This design was run with modified .lib files in place of the original ASAP7 PDK's. Gate delays, capacitances and power were changed (see the excerpt below), so these are not the results of the original ASAP7. The PDK's .lef, .gds and wire RC files are unchanged.

[src/rtl/onchip_mem_arbiter.sv]
// Round-robin, bounded-hold arbiter giving two Avalon-MM masters shared use of a single-port on-chip RAM.
// Optional address range checking is enabled by defining ARB_BOUNDS_CHECK_EN.
module onchip_mem_arbiter #(
    parameter int ADDR_W    = 16,
    parameter int DATA_W    = 32,
    parameter int MEM_DEPTH = 51200,
    parameter int MAX_HOLD  = 4
) (
    input  logic                clk_i,
    input  logic                reset_i,
    input  logic [ADDR_W-1:0]   m0_address_i,
    input  logic [DATA_W/8-1:0] m0_byteenable_i,
    input  logic                m0_read_i,
    input  logic                m0_write_i,
    input  logic [DATA_W-1:0]   m0_writedata_i,
    output logic                m0_waitrequest_o,
    output logic [DATA_W-1:0]   m0_readdata_o,
    output logic                m0_readdatavalid_o,
    input  logic [ADDR_W-1:0]   m1_address_i,
    input  logic [DATA_W/8-1:0] m1_byteenable_i,
    input  logic                m1_read_i,
    input  logic                m1_write_i,
    input  logic [DATA_W-1:0]   m1_writedata_i,
    output logic                m1_waitrequest_o,
    output logic [DATA_W-1:0]   m1_readdata_o,
    output logic                m1_readdatavalid_o,
    output logic [ADDR_W-1:0]   mem_address_o,
    output logic [DATA_W/8-1:0] mem_byteenable_o,
    output logic                mem_chipselect_o,
    output logic                mem_write_o,
    output logic [DATA_W-1:0]   mem_writedata_o,
    output logic                mem_clken_o,
    input  logic [DATA_W-1:0]   mem_readdata_i,
    output logic                err_oob_o
);
    localparam int BE_W = DATA_W / 8;
    localparam int HC_W = $clog2(MAX_HOLD + 1);
`ifdef ARB_BOUNDS_CHECK_EN
    localparam bit BOUNDS_EN = 1'b1;
`else
    localparam bit BOUNDS_EN = 1'b0;
`endif

    typedef enum logic [1:0] {IDLE, OWN0, OWN1} state_t;

    state_t            state_q, state_d;
    logic [HC_W-1:0]   hold_q, hold_d;
    logic              rr_last_q, rr_last_d;
    logic              rd_pend_q, rd_owner_q, rd_zero_q;

    logic              req0, req1, gnt0, gnt1, gnt_any;
    logic [ADDR_W-1:0] acc_addr;
    logic [BE_W-1:0]   acc_be;
    logic [DATA_W-1:0] acc_wd, rd_data;
    logic              acc_wr, oob, rd_vld;

    assign req0 = m0_read_i | m0_write_i;
    assign req1 = m1_read_i | m1_write_i;

    always_comb begin
        state_d   = state_q;
        hold_d    = hold_q;
        rr_last_d = rr_last_q;
        gnt0      = 1'b0;
        gnt1      = 1'b0;
        case (state_q)
            OWN0: begin
                if (req0 && (!req1 || hold_q < HC_W'(MAX_HOLD))) gnt0 = 1'b1;
                else if (req1)                                   gnt1 = 1'b1;
            end
            OWN1: begin
                if (req1 && (!req0 || hold_q < HC_W'(MAX_HOLD))) gnt1 = 1'b1;
                else if (req0)                                   gnt0 = 1'b1;
            end
            default: begin
                // Tie from idle goes to whoever did not own the RAM last.
                if (req0 && req1) begin
                    gnt0 = rr_last_q;
                    gnt1 = !rr_last_q;
                end else begin
                    gnt0 = req0;
                    gnt1 = req1;
                end
            end
        endcase
        if (reset_i) begin
            gnt0 = 1'b0;
            gnt1 = 1'b0;
        end
        if (gnt0) begin
            state_d   = OWN0;
            rr_last_d = 1'b0;
            if (state_q != OWN0)                 hold_d = HC_W'(1);
            else if (hold_q < HC_W'(MAX_HOLD))   hold_d = hold_q + HC_W'(1);
        end else if (gnt1) begin
            state_d   = OWN1;
            rr_last_d = 1'b1;
            if (state_q != OWN1)                 hold_d = HC_W'(1);
            else if (hold_q < HC_W'(MAX_HOLD))   hold_d = hold_q + HC_W'(1);
        end else begin
            state_d = IDLE;
            hold_d  = '0;
        end
    end

    always_comb begin
        acc_addr = m0_address_i;
        acc_be   = m0_byteenable_i;
        acc_wd   = m0_writedata_i;
        acc_wr   = m0_write_i;
        if (gnt1) begin
            acc_addr = m1_address_i;
            acc_be   = m1_byteenable_i;
            acc_wd   = m1_writedata_i;
            acc_wr   = m1_write_i;
        end
    end

    assign gnt_any = gnt0 | gnt1;
    assign oob     = BOUNDS_EN && (32'(acc_addr) >= 32'(MEM_DEPTH));

    assign m0_waitrequest_o = !gnt0;
    assign m1_waitrequest_o = !gnt1;
    assign mem_address_o    = acc_addr;
    assign mem_byteenable_o = acc_wr ? acc_be : '1;
    assign mem_writedata_o  = acc_wd;
    assign mem_chipselect_o = gnt_any && !oob;
    assign mem_write_o      = gnt_any && acc_wr && !oob;
    assign mem_clken_o      = 1'b1;

    always_ff @(posedge clk_i) begin
        if (reset_i) begin
            state_q    <= IDLE;
            hold_q     <= '0;
            rr_last_q  <= 1'b1;
            rd_pend_q  <= 1'b0;
            rd_owner_q <= 1'b0;
            rd_zero_q  <= 1'b0;
        end else begin
            state_q    <= state_d;
            hold_q     <= hold_d;
            rr_last_q  <= rr_last_d;
            rd_pend_q  <= gnt_any && !acc_wr;
            rd_owner_q <= gnt1;
            rd_zero_q  <= oob;
        end
    end

    // A reset landing in the response cycle kills the pending valid immediately.
    assign rd_vld  = rd_pend_q && !reset_i;
    assign rd_data = rd_zero_q ? '0 : mem_readdata_i;

    assign m0_readdatavalid_o = rd_vld && !rd_owner_q;
    assign m1_readdatavalid_o = rd_vld && rd_owner_q;
    assign m0_readdata_o      = m0_readdatavalid_o ? rd_data : '0;
    assign m1_readdata_o      = m1_readdatavalid_o ? rd_data : '0;

`ifdef ARB_BOUNDS_CHECK_EN
    logic err_oob_q;
    always_ff @(posedge clk_i) begin
        if (reset_i)               err_oob_q <= 1'b0;
        else if (gnt_any && oob)   err_oob_q <= 1'b1;
    end
    assign err_oob_o = err_oob_q;
`else
    assign err_oob_o = 1'b0;
`endif

endmodule

[config.mk]
export PLATFORM = asap7
export DESIGN_NAME = onchip_mem_arbiter
export DESIGN_NICKNAME = d
export VERILOG_FILES = /design/src/rtl/onchip_mem_arbiter.sv
export SDC_FILE = /design/constraint.sdc
export NUM_CORES = 1
export LEC_CHECK = 0
export BUFFER_PORTS_ARGS = -buffer_cell BUFx3_ASAP7_75t_R
export CAP_MARGIN = 20
export CORE_UTILIZATION = 34
export CORNER = WC
export DETAILED_ROUTE_END_ITERATION = 6
export GPL_TIMING_DRIVEN = 0
export PLACE_DENSITY_LB_ADDON = 0.15
export SLEW_MARGIN = 20
export SYNTH_ARGS = -nofsm -noshare
export SYNTH_HDL_FRONTEND = slang
export SYNTH_SLANG_ARGS = --single-unit
export WC_NLDM_LIB_FILES = /design/modified/asap7sc7p5t_AO_RVT_SS_nldm_211120.lib /design/modified/asap7sc7p5t_INVBUF_RVT_SS_nldm_220122.lib /design/modified/asap7sc7p5t_OA_RVT_SS_nldm_211120.lib /design/modified/asap7sc7p5t_SIMPLE_RVT_SS_nldm_211120.lib /design/modified/asap7sc7p5t_SEQ_RVT_SS_nldm_220123.lib
[constraint.sdc]
# times in ps, capacitances in fF
create_clock -name clk_i -period 445 [get_ports clk_i]
set_clock_uncertainty 5 [all_clocks]
set_input_delay 44.5 -clock clk_i [delete_from_list [all_inputs] [get_ports clk_i]]
set_output_delay 44.5 -clock clk_i [all_outputs]
set_load 1 [all_outputs]
[asap7_excerpts/config.mk]
# From asap7/config.mk (excerpt)
# A value set with ?= is a default, which the design's own settings replace.
export DONT_USE_CELLS          = *x1p*_ASAP7* *xp*_ASAP7*
export DONT_USE_CELLS          += SDF* ICG*
export IO_PLACER_H             ?= M4
export IO_PLACER_V             ?= M5
export PLACE_DENSITY ?= 0.60
export MIN_ROUTING_LAYER       ?= M2
export MIN_CLK_ROUTING_LAYER   ?= M4
export MAX_ROUTING_LAYER       ?= M7
[asap7_excerpts/tech.lef]
# From asap7/lef/asap7_tech_1x_201209.lef (excerpt)
LAYER M1
  TYPE ROUTING ;
  DIRECTION VERTICAL ;
  PITCH 0.036 ;
  WIDTH 0.018 ;
END M1
LAYER M2
  TYPE ROUTING ;
  DIRECTION HORIZONTAL ;
  WIDTH 0.018 ;
  PITCH 0.045 0.036 ;
END M2
LAYER M3
  TYPE ROUTING ;
  DIRECTION VERTICAL ;
  PITCH 0.036 ;
  WIDTH 0.018 ;
END M3
LAYER M4
  TYPE ROUTING ;
  DIRECTION HORIZONTAL ;
  PITCH 0.048 ;
  WIDTH 0.024 ;
END M4
LAYER M5
  TYPE ROUTING ;
  DIRECTION VERTICAL ;
  PITCH 0.048 ;
  WIDTH 0.024 ;
END M5
LAYER M6
  TYPE ROUTING ;
  DIRECTION HORIZONTAL ;
  PITCH 0.064 ;
  WIDTH 0.032 ;
END M6
LAYER M7
  TYPE ROUTING ;
  DIRECTION VERTICAL ;
  PITCH 0.064 ;
  WIDTH 0.032 ;
  TYPE ROUTING ;
  DIRECTION VERTICAL ;
END M7
# From asap7/lef/asap7sc7p5t_28_R_1x_220121a.lef (excerpt)
SITE asap7sc7p5t
  CLASS CORE ;
  SIZE 0.054 BY 0.270 ;
END asap7sc7p5t
[asap7_excerpts/setRC.tcl]
# From asap7/setRC.tcl (excerpt)
# Resistance in kohm and capacitance in fF, per um of wire. Final timing uses extracted values instead.
set_layer_rc -layer M2 -resistance 4.62311E-02 -capacitance 1.84542E-01
set_layer_rc -layer M3 -resistance 3.63251E-02 -capacitance 1.53955E-01
set_layer_rc -layer M4 -resistance 2.03083E-02 -capacitance 1.89434E-01
set_layer_rc -layer M5 -resistance 1.93005E-02 -capacitance 1.71593E-01
set_layer_rc -layer M6 -resistance 1.18619E-02 -capacitance 1.76146E-01
set_layer_rc -layer M7 -resistance 1.25311E-02 -capacitance 1.47030E-01
set_wire_rc -signal -resistance 3.23151E-02 -capacitance 1.73323E-01
set_wire_rc -clock -resistance 5.13971E-02 -capacitance 1.44549E-01
[asap7_excerpts/modified/cells.lib]
/* modified .lib: these are not the original PDK's values */
/* Excerpt of the modified library that the flow read. Cells: for some kinds of gate, the type with
   the most total area after synthesis of the first run. Some cells of the worst setup path after
   synthesis of the first run are included. Delay tables are given for some arcs of that path, cut
   to the rows and columns near its slews and loads. Of an arc's conditions, only those that set its
   delay on the path are kept. Further tables are examples, with their first few index points only.
   All files have the units and conditions of the first. Everything else is left out. */
/* /design/modified/asap7sc7p5t_AO_RVT_SS_nldm_211120.lib (modified) */
library (asap7sc7p5t_AO_RVT_SS_nldm_211120) {
  delay_model : table_lookup;
  capacitive_load_unit (1,ff);
  leakage_power_unit : "1pW";
  time_unit : "1ps";
  voltage_unit : "1V";
  nom_voltage : 0.63;
  lu_table_template (delay_template_7x7_x1) {
    variable_1 : input_net_transition;
    variable_2 : total_output_net_capacitance;
  }
  power_lut_template (power_template_7x7_x1) {
    variable_1 : input_transition_time;
    variable_2 : total_output_net_capacitance;
  }
  cell (AO21x1_ASAP7_75t_R) {
    area : 0.08748;
    leakage_power () {
      value : 909.475;
    }
    pin (Y) {
      direction : output;
      function : "(A1 * A2) + (B)";
      internal_power () {
        related_pin : "B";
        when : "(!A1 * !A2)";
        rise_power (power_template_7x7_x1) {
          index_1 ("5, 10");
          index_2 ("0.72, 1.44, 2.88");
          values ( \
            "0.078439, 0.0810122, 0.0829787", \
            "0.0761669, 0.0788396, 0.080992" \
          );
        }
      }
    }
    pin (A1) {
      direction : input;
      capacitance : 0.632842;
    }
    pin (A2) {
      direction : input;
      capacitance : 0.64975;
    }
    pin (B) {
      direction : input;
      capacitance : 0.650843;
    }
  }
  cell (AO32x2_ASAP7_75t_R) {
    area : 0.13122;
    pin (Y) {
      direction : output;
      function : "(A1 * A2 * A3) + (B1 * B2)";
      timing () {
        related_pin : "A3";
        timing_sense : positive_unate;
        timing_type : combinational;
        when : "(A1 * A2 * B1 * !B2)";
        cell_fall (delay_template_7x7_x1) {
          index_1 ("10, 20");
          index_2 ("1.44, 2.88, 5.76");
          values ( \
            "36.6267, 40.6448, 47.014", \
            "38.2681, 42.2832, 48.6676" \
          );
        }
      }
    }
    pin (A1) {
      direction : input;
      capacitance : 0.582043;
    }
    pin (A2) {
      direction : input;
      capacitance : 0.471465;
    }
    pin (A3) {
      direction : input;
      capacitance : 0.52957;
    }
    pin (B1) {
      direction : input;
      capacitance : 0.512874;
    }
    pin (B2) {
      direction : input;
      capacitance : 0.459171;
    }
  }
}
/* /design/modified/asap7sc7p5t_INVBUF_RVT_SS_nldm_220122.lib (modified) */
library (asap7sc7p5t_INVBUF_RVT_SS_nldm_211120) {
  lu_table_template (delay_template_7x7_x1) {
    variable_1 : input_net_transition;
    variable_2 : total_output_net_capacitance;
  }
  cell (BUFx2_ASAP7_75t_R) {
    area : 0.0729;
    leakage_power () {
      value : 905.232;
    }
    pin (Y) {
      direction : output;
      function : "A";
    }
    pin (A) {
      direction : input;
      capacitance : 0.68884;
    }
  }
  cell (BUFx6f_ASAP7_75t_R) {
    area : 0.1458;
    pin (Y) {
      direction : output;
      function : "A";
      timing () {
        related_pin : "A";
        timing_sense : positive_unate;
        timing_type : combinational;
        cell_fall (delay_template_7x7_x1) {
          index_1 ("10, 20, 40");
          index_2 ("5.76, 11.52, 23.04");
          values ( \
            "29.5024, 35.2536, 45.5585", \
            "33.1583, 38.9732, 49.2683", \
            "40.2691, 46.0536, 56.3119" \
          );
        }
      }
    }
    pin (A) {
      direction : input;
      capacitance : 1.52217;
    }
  }
  cell (INVx1_ASAP7_75t_R) {
    area : 0.04374;
    leakage_power () {
      value : 502.082;
    }
    pin (Y) {
      direction : output;
      function : "!A";
      timing () {
        related_pin : "A";
        timing_sense : negative_unate;
        timing_type : combinational;
        cell_rise (delay_template_7x7_x1) {
          index_1 ("5, 10");
          index_2 ("0.72, 1.44");
          values ( \
            "5.96162, 8.77398", \
            "7.0233, 9.85506" \
          );
        }
      }
    }
    pin (A) {
      direction : input;
      capacitance : 0.671369;
    }
  }
}
/* /design/modified/asap7sc7p5t_OA_RVT_SS_nldm_211120.lib (modified) */
library (asap7sc7p5t_OA_RVT_SS_nldm_211120) {
  lu_table_template (delay_template_7x7_x1) {
    variable_1 : input_net_transition;
    variable_2 : total_output_net_capacitance;
  }
  power_lut_template (power_template_7x7_x1) {
    variable_1 : input_transition_time;
    variable_2 : total_output_net_capacitance;
  }
  cell (OA21x2_ASAP7_75t_R) {
    area : 0.10206;
    leakage_power () {
      value : 1347.67;
    }
    pin (Y) {
      direction : output;
      function : "(A1 * B) + (A2 * B)";
      timing () {
        related_pin : "A2";
        timing_sense : positive_unate;
        timing_type : combinational;
        cell_fall (delay_template_7x7_x1) {
          index_1 ("5, 10, 20");
          index_2 ("1.44, 2.88");
          values ( \
            "36.3542, 41.6425", \
            "37.5115, 42.8057", \
            "40.2472, 45.5464" \
          );
        }
      }
      internal_power () {
        related_pin : "B";
        when : "(!A1 * A2)";
        rise_power (power_template_7x7_x1) {
          index_1 ("5, 10, 20");
          index_2 ("1.44, 2.88, 5.76");
          values ( \
            "0.167938, 0.175315, 0.182189", \
            "0.165588, 0.172706, 0.179697", \
            "0.161619, 0.168065, 0.175047" \
          );
        }
      }
    }
    pin (A1) {
      direction : input;
      capacitance : 0.692557;
    }
    pin (A2) {
      direction : input;
      capacitance : 0.732947;
    }
    pin (B) {
      direction : input;
      capacitance : 0.717671;
    }
  }
  cell (OA31x2_ASAP7_75t_R) {
    area : 0.2187;
    pin (Y) {
      direction : output;
      function : "(A1 * B1) + (A2 * B1) + (A3 * B1)";
      timing () {
        related_pin : "B1";
        timing_sense : positive_unate;
        timing_type : combinational;
        when : "(A1 * !A2 * !A3)";
        cell_fall (delay_template_7x7_x1) {
          index_1 ("10, 20, 40");
          index_2 ("1.44, 2.88");
          values ( \
            "42.1689, 48.3477", \
            "45.6866, 51.8657", \
            "53.2874, 59.4536" \
          );
        }
      }
    }
    pin (A1) {
      direction : input;
      capacitance : 1.10855;
    }
    pin (A2) {
      direction : input;
      capacitance : 1.1143;
    }
    pin (A3) {
      direction : input;
      capacitance : 1.35552;
    }
    pin (B1) {
      direction : input;
      capacitance : 0.629313;
    }
  }
}
/* /design/modified/asap7sc7p5t_SIMPLE_RVT_SS_nldm_211120.lib (modified) */
library (asap7sc7p5t_SIMPLE_RVT_SS_nldm_211120) {
  lu_table_template (delay_template_7x7_x1) {
    variable_1 : input_net_transition;
    variable_2 : total_output_net_capacitance;
  }
  power_lut_template (power_template_7x7_x1) {
    variable_1 : input_transition_time;
    variable_2 : total_output_net_capacitance;
  }
  cell (AND2x2_ASAP7_75t_R) {
    area : 0.08748;
    leakage_power () {
      value : 1332.49;
    }
    pin (Y) {
      direction : output;
      function : "(A * B)";
      timing () {
        related_pin : "A";
        timing_sense : positive_unate;
        timing_type : combinational;
        cell_rise (delay_template_7x7_x1) {
          index_1 ("5, 10");
          index_2 ("1.44, 2.88, 5.76");
          values ( \
            "29.1815, 35.0328, 45.3385", \
            "30.6521, 36.5004, 46.8134" \
          );
        }
      }
      internal_power () {
        related_pin : "B";
        rise_power (power_template_7x7_x1) {
          index_1 ("5, 10");
          index_2 ("1.44, 2.88, 5.76");
          values ( \
            "0.190222, 0.19851, 0.205871", \
            "0.187895, 0.195635, 0.203197" \
          );
        }
      }
    }
    pin (A) {
      direction : input;
      capacitance : 0.590695;
    }
    pin (B) {
      direction : input;
      capacitance : 0.647312;
    }
  }
  cell (MAJx2_ASAP7_75t_R) {
    area : 0.13122;
    leakage_power () {
      value : 1937.27;
    }
    pin (Y) {
      direction : output;
      function : "(A * B) + (A * C) + (B * C)";
      timing () {
        related_pin : "A";
        timing_sense : positive_unate;
        timing_type : combinational;
        cell_rise (delay_template_7x7_x1) {
          index_1 ("5, 10, 20");
          index_2 ("1.44, 2.88, 5.76");
          values ( \
            "33.6126, 39.8555, 50.6663", \
            "35.2295, 41.455, 52.279", \
            "38.6184, 44.8303, 55.6337" \
          );
        }
      }
    }
    pin (A) {
      direction : input;
      capacitance : 0.528086;
    }
    pin (B) {
      direction : input;
      capacitance : 0.993918;
    }
    pin (C) {
      direction : input;
      capacitance : 0.83849;
    }
  }
  cell (NAND2x1_ASAP7_75t_R) {
    area : 0.08748;
    leakage_power () {
      value : 571.144;
    }
    pin (Y) {
      direction : output;
      function : "(!A) + (!B)";
      timing () {
        related_pin : "A";
        timing_sense : negative_unate;
        timing_type : combinational;
        cell_rise (delay_template_7x7_x1) {
          index_1 ("5, 10, 20");
          index_2 ("0.72, 1.44");
          values ( \
            "8.60483, 11.3333", \
            "9.55001, 12.3019", \
            "11.5837, 14.3189" \
          );
        }
      }
    }
    pin (A) {
      direction : input;
      capacitance : 1.15612;
    }
    pin (B) {
      direction : input;
      capacitance : 1.15556;
    }
  }
  cell (NOR2x1_ASAP7_75t_R) {
    area : 0.08748;
    leakage_power () {
      value : 541.012;
    }
    pin (Y) {
      direction : output;
      function : "(!A * !B)";
      timing () {
        related_pin : "A";
        timing_sense : negative_unate;
        timing_type : combinational;
        cell_rise (delay_template_7x7_x1) {
          index_1 ("5, 10, 20");
          index_2 ("0.72, 1.44, 2.88");
          values ( \
            "10.0402, 13.3883, 20.0113", \
            "11.2153, 14.5882, 21.2385", \
            "13.2496, 16.6477, 23.3384" \
          );
        }
      }
    }
    pin (A) {
      direction : input;
      capacitance : 0.987215;
    }
    pin (B) {
      direction : input;
      capacitance : 1.00344;
    }
  }
  cell (OR3x1_ASAP7_75t_R) {
    area : 0.08748;
    leakage_power () {
      value : 444.644;
    }
    pin (Y) {
      direction : output;
      function : "(A) + (B) + (C)";
    }
    pin (A) {
      direction : input;
      capacitance : 0.719424;
    }
    pin (B) {
      direction : input;
      capacitance : 0.669283;
    }
    pin (C) {
      direction : input;
      capacitance : 0.669965;
    }
  }
  cell (OR4x1_ASAP7_75t_R) {
    area : 0.10206;
    pin (Y) {
      direction : output;
      function : "(A) + (B) + (C) + (D)";
      timing () {
        related_pin : "D";
        timing_sense : positive_unate;
        timing_type : combinational;
        cell_fall (delay_template_7x7_x1) {
          index_1 ("20, 40, 80");
          index_2 ("0.72, 1.44");
          values ( \
            "65.0785, 71.965", \
            "68.5521, 75.4466", \
            "74.5276, 81.51" \
          );
        }
      }
    }
    pin (A) {
      direction : input;
      capacitance : 0.725724;
    }
    pin (B) {
      direction : input;
      capacitance : 0.667943;
    }
    pin (C) {
      direction : input;
      capacitance : 0.662667;
    }
    pin (D) {
      direction : input;
      capacitance : 0.687679;
    }
  }
  cell (TIEHIx1_ASAP7_75t_R) {
    area : 0.04374;
    leakage_power () {
      value : 0.473978;
    }
    pin (H) {
      direction : output;
      function : "1";
    }
  }
  cell (XOR2x2_ASAP7_75t_R) {
    area : 0.16038;
    leakage_power () {
      value : 2073.66;
    }
    pin (Y) {
      direction : output;
      function : "(A * !B) + (!A * B)";
      timing () {
        related_pin : "A";
        timing_sense : positive_unate;
        timing_type : combinational;
        when : "!B";
        cell_fall (delay_template_7x7_x1) {
          index_1 ("40, 80");
          index_2 ("1.44, 2.88");
          values ( \
            "47.8909, 53.1219", \
            "58.7529, 64.16" \
          );
        }
      }
    }
    pin (A) {
      direction : input;
      capacitance : 0.881145;
    }
    pin (B) {
      direction : input;
      capacitance : 0.937202;
    }
  }
}
/* /design/modified/asap7sc7p5t_SEQ_RVT_SS_nldm_220123.lib (modified) */
library (asap7sc7p5t_SEQ_RVT_SS_nldm_220123) {
  lu_table_template (delay_template_7x7) {
    variable_1 : input_net_transition;
    variable_2 : total_output_net_capacitance;
  }
  cell (DFFHQNx1_ASAP7_75t_R) {
    area : 0.2916;
    leakage_power () {
      value : 1763.01;
    }
    pin (QN) {
      direction : output;
      function : "IQN";
      timing () {
        related_pin : "CLK";
        timing_sense : non_unate;
        timing_type : rising_edge;
        cell_fall (delay_template_7x7) {
          index_1 ("5, 10");
          index_2 ("1.44, 2.88, 5.76");
          values ( \
            "80.3416, 93.9426, 113.744", \
            "82.2225, 95.8371, 115.644" \
          );
        }
      }
    }
    pin (CLK) {
      direction : input;
      capacitance : 0.535966;
    }
    pin (D) {
      direction : input;
      capacitance : 0.629671;
    }
    ff (IQN,IQNN) {
      clocked_on : "CLK";
      next_state : "!D";
    }
  }
}
Results with the modified .lib:
# The excerpt's cells in the synthesized netlist of the first run
# synth_cell_usage
lib_cell,count,total_area_um2
AND2x2,66,5.774
OA21x2,50,5.103
AO21x1,52,4.549
DFFHQNx1,8,2.333
BUFx2,17,1.239
OA31x2,4,0.875
INVx1,13,0.569
OR3x1,5,0.437
OR4x1,4,0.408
NAND2x1,4,0.350
XOR2x2,2,0.321
NOR2x1,2,0.175
BUFx6f,1,0.146
AO32x2,1,0.131
MAJx2,1,0.131
TIEHIx1,1,0.044
types not in the excerpt (12),23,2.362
total,254,24.946

# Worst setup path after synthesis of the first run, arc by arc
# No wires, ideal clock.
# synth_launch
path_kind,register to output
launch_clk_at_ps,0.0
# synth_arcs
lib_cell,pins,edge_in_out,input_transition_ps,fanout,load_fF,arc_delay_ps,t_out_ps
DFFHQNx1,CLK to QN,rise to fall,0.0,6,4.11,100.5,100.5
XOR2x2,A to Y,fall to fall,69.1,1,0.73,53.1,153.7
OA21x2,A2 to Y,fall to fall,15.8,1,0.52,35.7,189.4
AO32x2,A3 to Y,fall to fall,13.3,4,3.59,42.8,232.2
BUFx6f,A to Y,fall to fall,21.9,10,8.44,36.6,268.7
OR4x1,D to Y,fall to fall,22.1,1,0.62,64.5,333.2
OA31x2,B1 to Y,fall to fall,23.6,1,1.00,45.2,378.4
# synth_capture
arrival_time_ps,378.4
t_required_ps,395.5
path_slack_ps,17.1

Results with the modified .lib:
==> flow_metrics.env, run 1 <==
export IMPL_core_region_area_sq_um=71.4
export IMPL_vias=3503
export IMPL_fin_nets=676
export IMPL_routedWlPerCell_microns=1.84
export IMPL_drive_above_1_share_pct=81.0
export IMPL_numCtsBuffers=3
export IMPL_fin_cells=594
export IMPL_grt_pass1_vias=3452
export IMPL_dp_cells=579
export IMPL_synthCells=254
export IMPL_worst_ep_arrival_time_ps=483
export IMPL_cts_sinks=8
export IMPL_finalCritPeriodShare_pct=120
export IMPL_cts_tree="built"
export IMPL_worst_pin_slew_ps=106
export IMPL_final_setup_worst_slack_ps=-87.0
export IMPL_setup_viol=55
export IMPL_start_util_pct=34.9
export IMPL_grt_total_usage_pct=11.2
export IMPL_hold_buffers=0
export IMPL_antenna_cells=0
export IMPL_vdd_drop_max_uv=1050
export IMPL_sw_frac_of_total_pct=37.3
export IMPL_die_h_microns=10.6
export IMPL_status="finished with violations"
export IMPL_cts_max_level=1
export IMPL_synth_warnings=1
export IMPL_drt_iter0_drc=63
export IMPL_clkTransAtPathRegs_ps=27
export IMPL_drt_wl_total_microns=1090
export IMPL_syn_to_final_growth_pct=107
export IMPL_hold_viol_final=0
export IMPL_seq_power_share_pct=11.9
export IMPL_pwr_share_comb_pct=80.8
export IMPL_critPathCaptureType="output pin"
export IMPL_synth_area_sq_um=24.9
export IMPL_switchingPower_uw=58.4
export IMPL_design_die_area_sq_um=112
export IMPL_pre_cts_slack_ps=-31.8
export IMPL_postPlaceCellArea_sq_um=49.8
export IMPL_ys_seq_area_share_pct=9.35
export IMPL_clock_power_share_pct=7.4
export IMPL_viasPerCell=5.90
export IMPL_grt_setup_unrepaired="true"
export IMPL_power_leakage_uw=0.459
export IMPL_p_int_uw=97.7
export IMPL_dr_pass1_iters=2
export IMPL_n_fill_cell=424
export IMPL_place_congestion=0.559
export IMPL_syn_num_nets=396
export IMPL_portBuffers=263
export IMPL_grt_max_degree=12
export IMPL_slew_violations=0
export IMPL_grt_pass1_wl_microns=1630
export IMPL_hpwl_microns=950
export IMPL_pin_count=266
export IMPL_whs_ps=24.9
export IMPL_cts_root_buf="BUFx2"
export IMPL_power_density_mw_per_mm2=3040
export IMPL_die_w_microns=10.6
export IMPL_insertion_delay_ps=61
export IMPL_cap_viol_max_count=0
export IMPL_drtAntennaViolNets=0
export IMPL_clockBufferDepth=2
export IMPL_worstSetupStartpointType="flip-flop"
export IMPL_synth_area_per_cell_sq_um=0.0982
export IMPL_synth_cell_types=28
export IMPL_grt_overflow_total=0
export IMPL_num_rows=31
export IMPL_drc=0
export IMPL_rrSetupSlack_ps=43
export IMPL_critPathMaxFanout=6
export IMPL_design_area_sq_um=51.5
export IMPL_maxSlewHeadroom_pct=66.9
export IMPL_final_min_clock_period_ps=532
export IMPL_min_path_type="input port to flip-flop"
export IMPL_synth_seq_cells=8
export IMPL_max_clock_freq_ghz=1.88
export IMPL_failed_checks="setup timing"
export IMPL_cp_required_ps=396
export IMPL_critPathKind="flip-flop to output pin"
==> logic make-up after synthesis <==
family | share of synthesized area [%]
other | 0.351
adders and majority gates | 0.526
xor gates and xnor gates | 1.29
AOI/OAI and AO/OA | 46.7
buffers and inverters | 10.4
and+or+nand+nor | 31.4
DFF | 9.35
==> metal layers <==
metal	wire, microns	part of all wire [%]	GRT usage (%)
M2	318	29	20.7
M3	464	43	21.1
M4	181	17	6.90
M5	127	12	6.42
M6	0	0	0
M7	0	0	0
==> state kept, by name (all words and copies together) (netlist names) <==
register    cells
rr_last_q       1
hold_q          3
state_q         2
rd_owner_q      1
rd_pend_q       1
==> final timing paths <==
kind | depth (start not counted) | endpoint | startpoint
max reg2reg | 6 | hold_q[0] | state_q[1]
min reg2reg | 2 | rr_last_q | rr_last_q
max | 7 | mem_byteenable_o[2] | state_q[1]
min | 3 | hold_q[2] | reset_i
==> cell usage in the layout (no fill, tap or decap), types with 2 or more instances in the layout <==
cell and instances:
BUFx6f 7, NOR2x2 3, XOR2x2 2, OR3x1 5, AND2x2 66, OA21x2 50
DFFHQNx1 8, BUFx3 267, INVx1 13, OAI21x1 4, NOR2x1 2, OR4x1 4
OA31x2 4, NAND2x1 4, AO21x1 52, BUFx4f 4, AND3x1 4, BUFx2 23
==> repair_timing <==
action	in CTS	in global routing
setup buffers	5	0
gates cloned	3	4
gates resized for setup	15	7
hold endpoints to repair	0	0
pin swaps	5	0
endpoints found under the setup margin	55	55
==> synthesized netlist by cell type <==
library cell	count	area share, %
AND2x2	66	23
AO21x1	52	18
OA21x2	50	20
BUFx2	17	5.0
INVx1	13	2.3
DFFHQNx1	8	9.4
BUFx3	6	2.1
OR3x1	5	1.8
AND3x1	4	1.4
NAND2x1	4	1.4
OA31x2	4	3.5
OAI21x1	4	1.9
OR4x1	4	1.6
NOR2x1	2	0.70
XOR2x2	2	1.3
AND4x1	1	0.41
AO221x1	1	0.58
AO32x1	1	0.47
AO32x2	1	0.53
AO33x2	1	0.58
BUFx4f	1	0.47
BUFx6f	1	0.58
MAJx2	1	0.53
NOR2x2	1	0.58
OA211x2	1	0.47
OR2x2	1	0.35
TIEHIx1	1	0.18
TIELOx1	1	0.18
==> through the flow <==
step / total power (uW) / TNS [ps] / util (%)
floorplan: 84.0 / 0 / -
global placement: 139 / -1412 / 69.7
detailed placement: 140 / -1512 / 69.7
CTS: 155 / -4509 / 71.5
global route: 163 / -5020 / 72.2
finish: 157 / -4341 / 72.2
==> worst max-delay path, stage by stage, from the launching register on <==
cell and delay, ps:
DFFHQNx1 106, BUFx3 46, OR3x1 48, AO32x2 45, BUFx6f 36, OR4x1 63, OA31x2 46, BUFx3 30
==> final cells by class <==
class	instances	area (sq um)	share of cell area, %
clock buffers	3	0.219	0.424
repair buffers	273	24.0	46.5
plain buffers	25	2.32	4.50
inverters	13	0.569	1.10
multi-input cells	208	20.2	39.2
flip-flops and latches	8	2.33	4.53
tie cells	2	0.0875	0.170
well taps	62	1.81	3.51
==> power groups by stage <==
stage	Combinational (uW)	Clock (uW)	Sequential [uW]
after floorplan	65.0	0	19.0
after detailed placement	121	0	19.3
final	126	11.5	18.5
after CTS	125	11.5	18.5
after global placement	120	0	19.2
after global routing	131	12.4	18.7
(Power assumes the default switching activity.)
==> run 2, diff against run 1 <==
--- a/config.mk
+++ b/config.mk
@@ -10,8 +10,9 @@
 export CORE_UTILIZATION = 34
 export CORNER = WC
 export DETAILED_ROUTE_END_ITERATION = 6
-export GPL_TIMING_DRIVEN = 0
+export GPL_TIMING_DRIVEN = 1
 export PLACE_DENSITY_LB_ADDON = 0.15
+export SKIP_LAST_GASP = 1
 export SLEW_MARGIN = 20
 export SYNTH_ARGS = -nofsm -noshare
 export SYNTH_HDL_FRONTEND = slang
Results with the modified .lib:
==> run 2 against run 1 <==
Net effect: the flow still finishes with violations (setup timing); flip-flop and latch count did not move; non-clock buffer count decreased by 7; count of clock-buffer cells in the layout stayed put; clock power about the same; global-route usage rose by 0.78 points; design area up 0.48%.
==> flow_metrics.env, run 2 (synthesis gave the netlist of run 1 again) <==
export IMPL_routedWlPerCell_microns=1.93
export IMPL_hpwl_microns=955
export IMPL_finalCritPeriodShare_pct=115
export IMPL_dr_pass1_iters=3
export IMPL_portBuffers=263
export IMPL_largest_register="hold_q"
export IMPL_status="finished with violations"
export IMPL_reg_top3="hold_q (3), state_q (2)"
export IMPL_cap_viol_max_count=0
export IMPL_cp_cell_sequence="BUFx3 > OR3x1 > AO32x2 > OR4x1 > OA31x2 > BUFx3"
export IMPL_r2r_start="state_q[0]"
export IMPL_worst_pin_slew_ps=119
export IMPL_cp_endpoint="mem_byteenable_o[0]"
export IMPL_seq_power_share_pct=11.4
export IMPL_critPathTopFamily="simple AND/OR/NAND/NOR gates"
export IMPL_pre_cts_slack_ps=-15.0
export IMPL_drt_iter0_drc=32
export IMPL_numCtsBuffers=3
export IMPL_total_power_uw=162
export IMPL_critPathCaptureType="output pin"
export IMPL_grt_overflow_total=0
export IMPL_cp_required_ps=396
export IMPL_rrSetupSlack_ps=7
export IMPL_vdd_drop_max_uv=975
export IMPL_start_util_pct=34.9
export IMPL_grt_pass1_wl_microns=1740
export IMPL_pin_count=266
export IMPL_design_area_sq_um=51.8
export IMPL_cts_root_buf="BUFx2"
export IMPL_drc=0
export IMPL_fin_nets=670
export IMPL_most_common_layout_cells="BUFx3 (263), AND2x2 (66), AO21x1 (52)"
export IMPL_grt_pass1_vias=3644
export IMPL_design_die_area_sq_um=112
export IMPL_maxSlewHeadroom_pct=62.9
export IMPL_syn_to_final_growth_pct=108
export IMPL_p_int_uw=102
export IMPL_drt_wl_total_microns=1140
export IMPL_viasPerCell=6.20
export IMPL_n_fill_cell=444
export IMPL_failed_checks="setup timing"
export IMPL_clkTransAtPathRegs_ps=26
export IMPL_antenna_cells=0
export IMPL_worst_ep_arrival_time_ps=462
export IMPL_grt_max_degree=35
export IMPL_cts_sinks=8
export IMPL_power_leakage_uw=0.462
export IMPL_largest_reg_flops=3
export IMPL_drive_above_1_share_pct=81.2
export IMPL_slowest_stage="DFFHQNx1"
export IMPL_critPathKind="flip-flop to output pin"
export IMPL_whs_ps=7.03
export IMPL_min_path_type="input port to flip-flop"
export IMPL_max_stage_delay_ps=106
export IMPL_clockBufferDepth=2
export IMPL_worstSetupStartpointType="flip-flop"
export IMPL_pwr_share_comb_pct=81.4
export IMPL_grt_setup_unrepaired="true"
export IMPL_hold_buffers=0
export IMPL_final_setup_worst_slack_ps=-66.5
export IMPL_worst_path_stages=6
export IMPL_holdCritStartpoint="reset_i"
export IMPL_clock_power_share_pct=7.2
export IMPL_rr_endpoint="hold_q[0]"
export IMPL_core_region_area_sq_um=71.4
export IMPL_vias=3646
export IMPL_setup_viol=55
export IMPL_insertion_delay_ps=61
export IMPL_final_min_clock_period_ps=512
export IMPL_reg2reg_depth=7
export IMPL_drtAntennaViolNets=0
export IMPL_critPathMaxFanout=5
export IMPL_place_congestion=0.563
export IMPL_grt_total_usage_pct=12.0
export IMPL_switchingPower_uw=59.9
export IMPL_postPlaceCellArea_sq_um=49.6
export IMPL_cts_tree="built"
export IMPL_hold_viol_final=0
export IMPL_final_common_cell="BUFx3"
export IMPL_crit_buf_inv=2
export IMPL_power_density_mw_per_mm2=3130
export IMPL_cp_startpoint="state_q[0]"
export IMPL_cts_max_level=1
export IMPL_die_w_microns=10.6
export IMPL_num_rows=31
export IMPL_max_clock_freq_ghz=1.95
export IMPL_slew_violations=0
export IMPL_worst_path_most_repeated_cell="BUFx3"
export IMPL_sw_frac_of_total_pct=37.0
export IMPL_die_h_microns=10.6
==> run 2: cell type report <==
| type | instances | area [sq um] | area share [%] |
|---|---|---|---|
| tap | 62 | 1.81 | 3.49 |
| tie | 2 | 0.0875 | 0.169 |
| clock buffer | 3 | 0.219 | 0.422 |
| multi-input combinational | 209 | 20.4 | 39.3 |
| timing repair buffer | 291 | 26.4 | 51.0 |
| sequential | 8 | 2.33 | 4.50 |
| inverter | 13 | 0.583 | 1.13 |
==> run 2: timing repair <==
| item | 4_1_cts | 5_1_grt |
|---|---|---|
| gates resized for setup | 24 | 6 |
| pin swaps | 6 | 8 |
| cloned | 6 | 0 |
| setup endpoints to repair | 55 | 57 |
| setup buffers | 3 | 3 |
==> run 2: how the worst min path moves through the flow <==
stage / end / slack [ps] / cells after the start
CTS: state_q[1] / 7 / 2
detailed placement: state_q[1] / 74 / 2
global route: state_q[1] / 8 / 2
finish: state_q[1] / 7 / 2
floorplan: hold_q[2] / 59 / 2
global placement: state_q[1] / 74 / 2
==> run 2: metal layers <==
layer	global-route usage (%)	part of all wire [%]	wire length (microns)
M2	21.7	30	340
M3	22.7	42	480
M4	6.43	14	164
M5	8.09	13	152
M6	0	0	0
M7	0	0	0
==> run 2: through the flow <==
step / util, % / setup TNS (ps) / cells
2_1_floorplan: - / 0 / 254
3_3_place_gp: 69.5 / -280 / 574
3_5_place_dp: 69.5 / -498 / 574
4_1_cts: 71.9 / -3078 / 586
5_1_grt: 72.5 / -3946 / 588
6_report: 72.5 / -3398 / 588
==> run 2: power by group through the flow <==
stage	sequential, uW	combinational, uW	clock, uW
finish	18.5	132	11.6
global route	18.7	137	12.2
floorplan	19.0	65.0	0
global placement	18.9	120	0
detailed placement	19.0	121	0
CTS	18.5	130	11.6
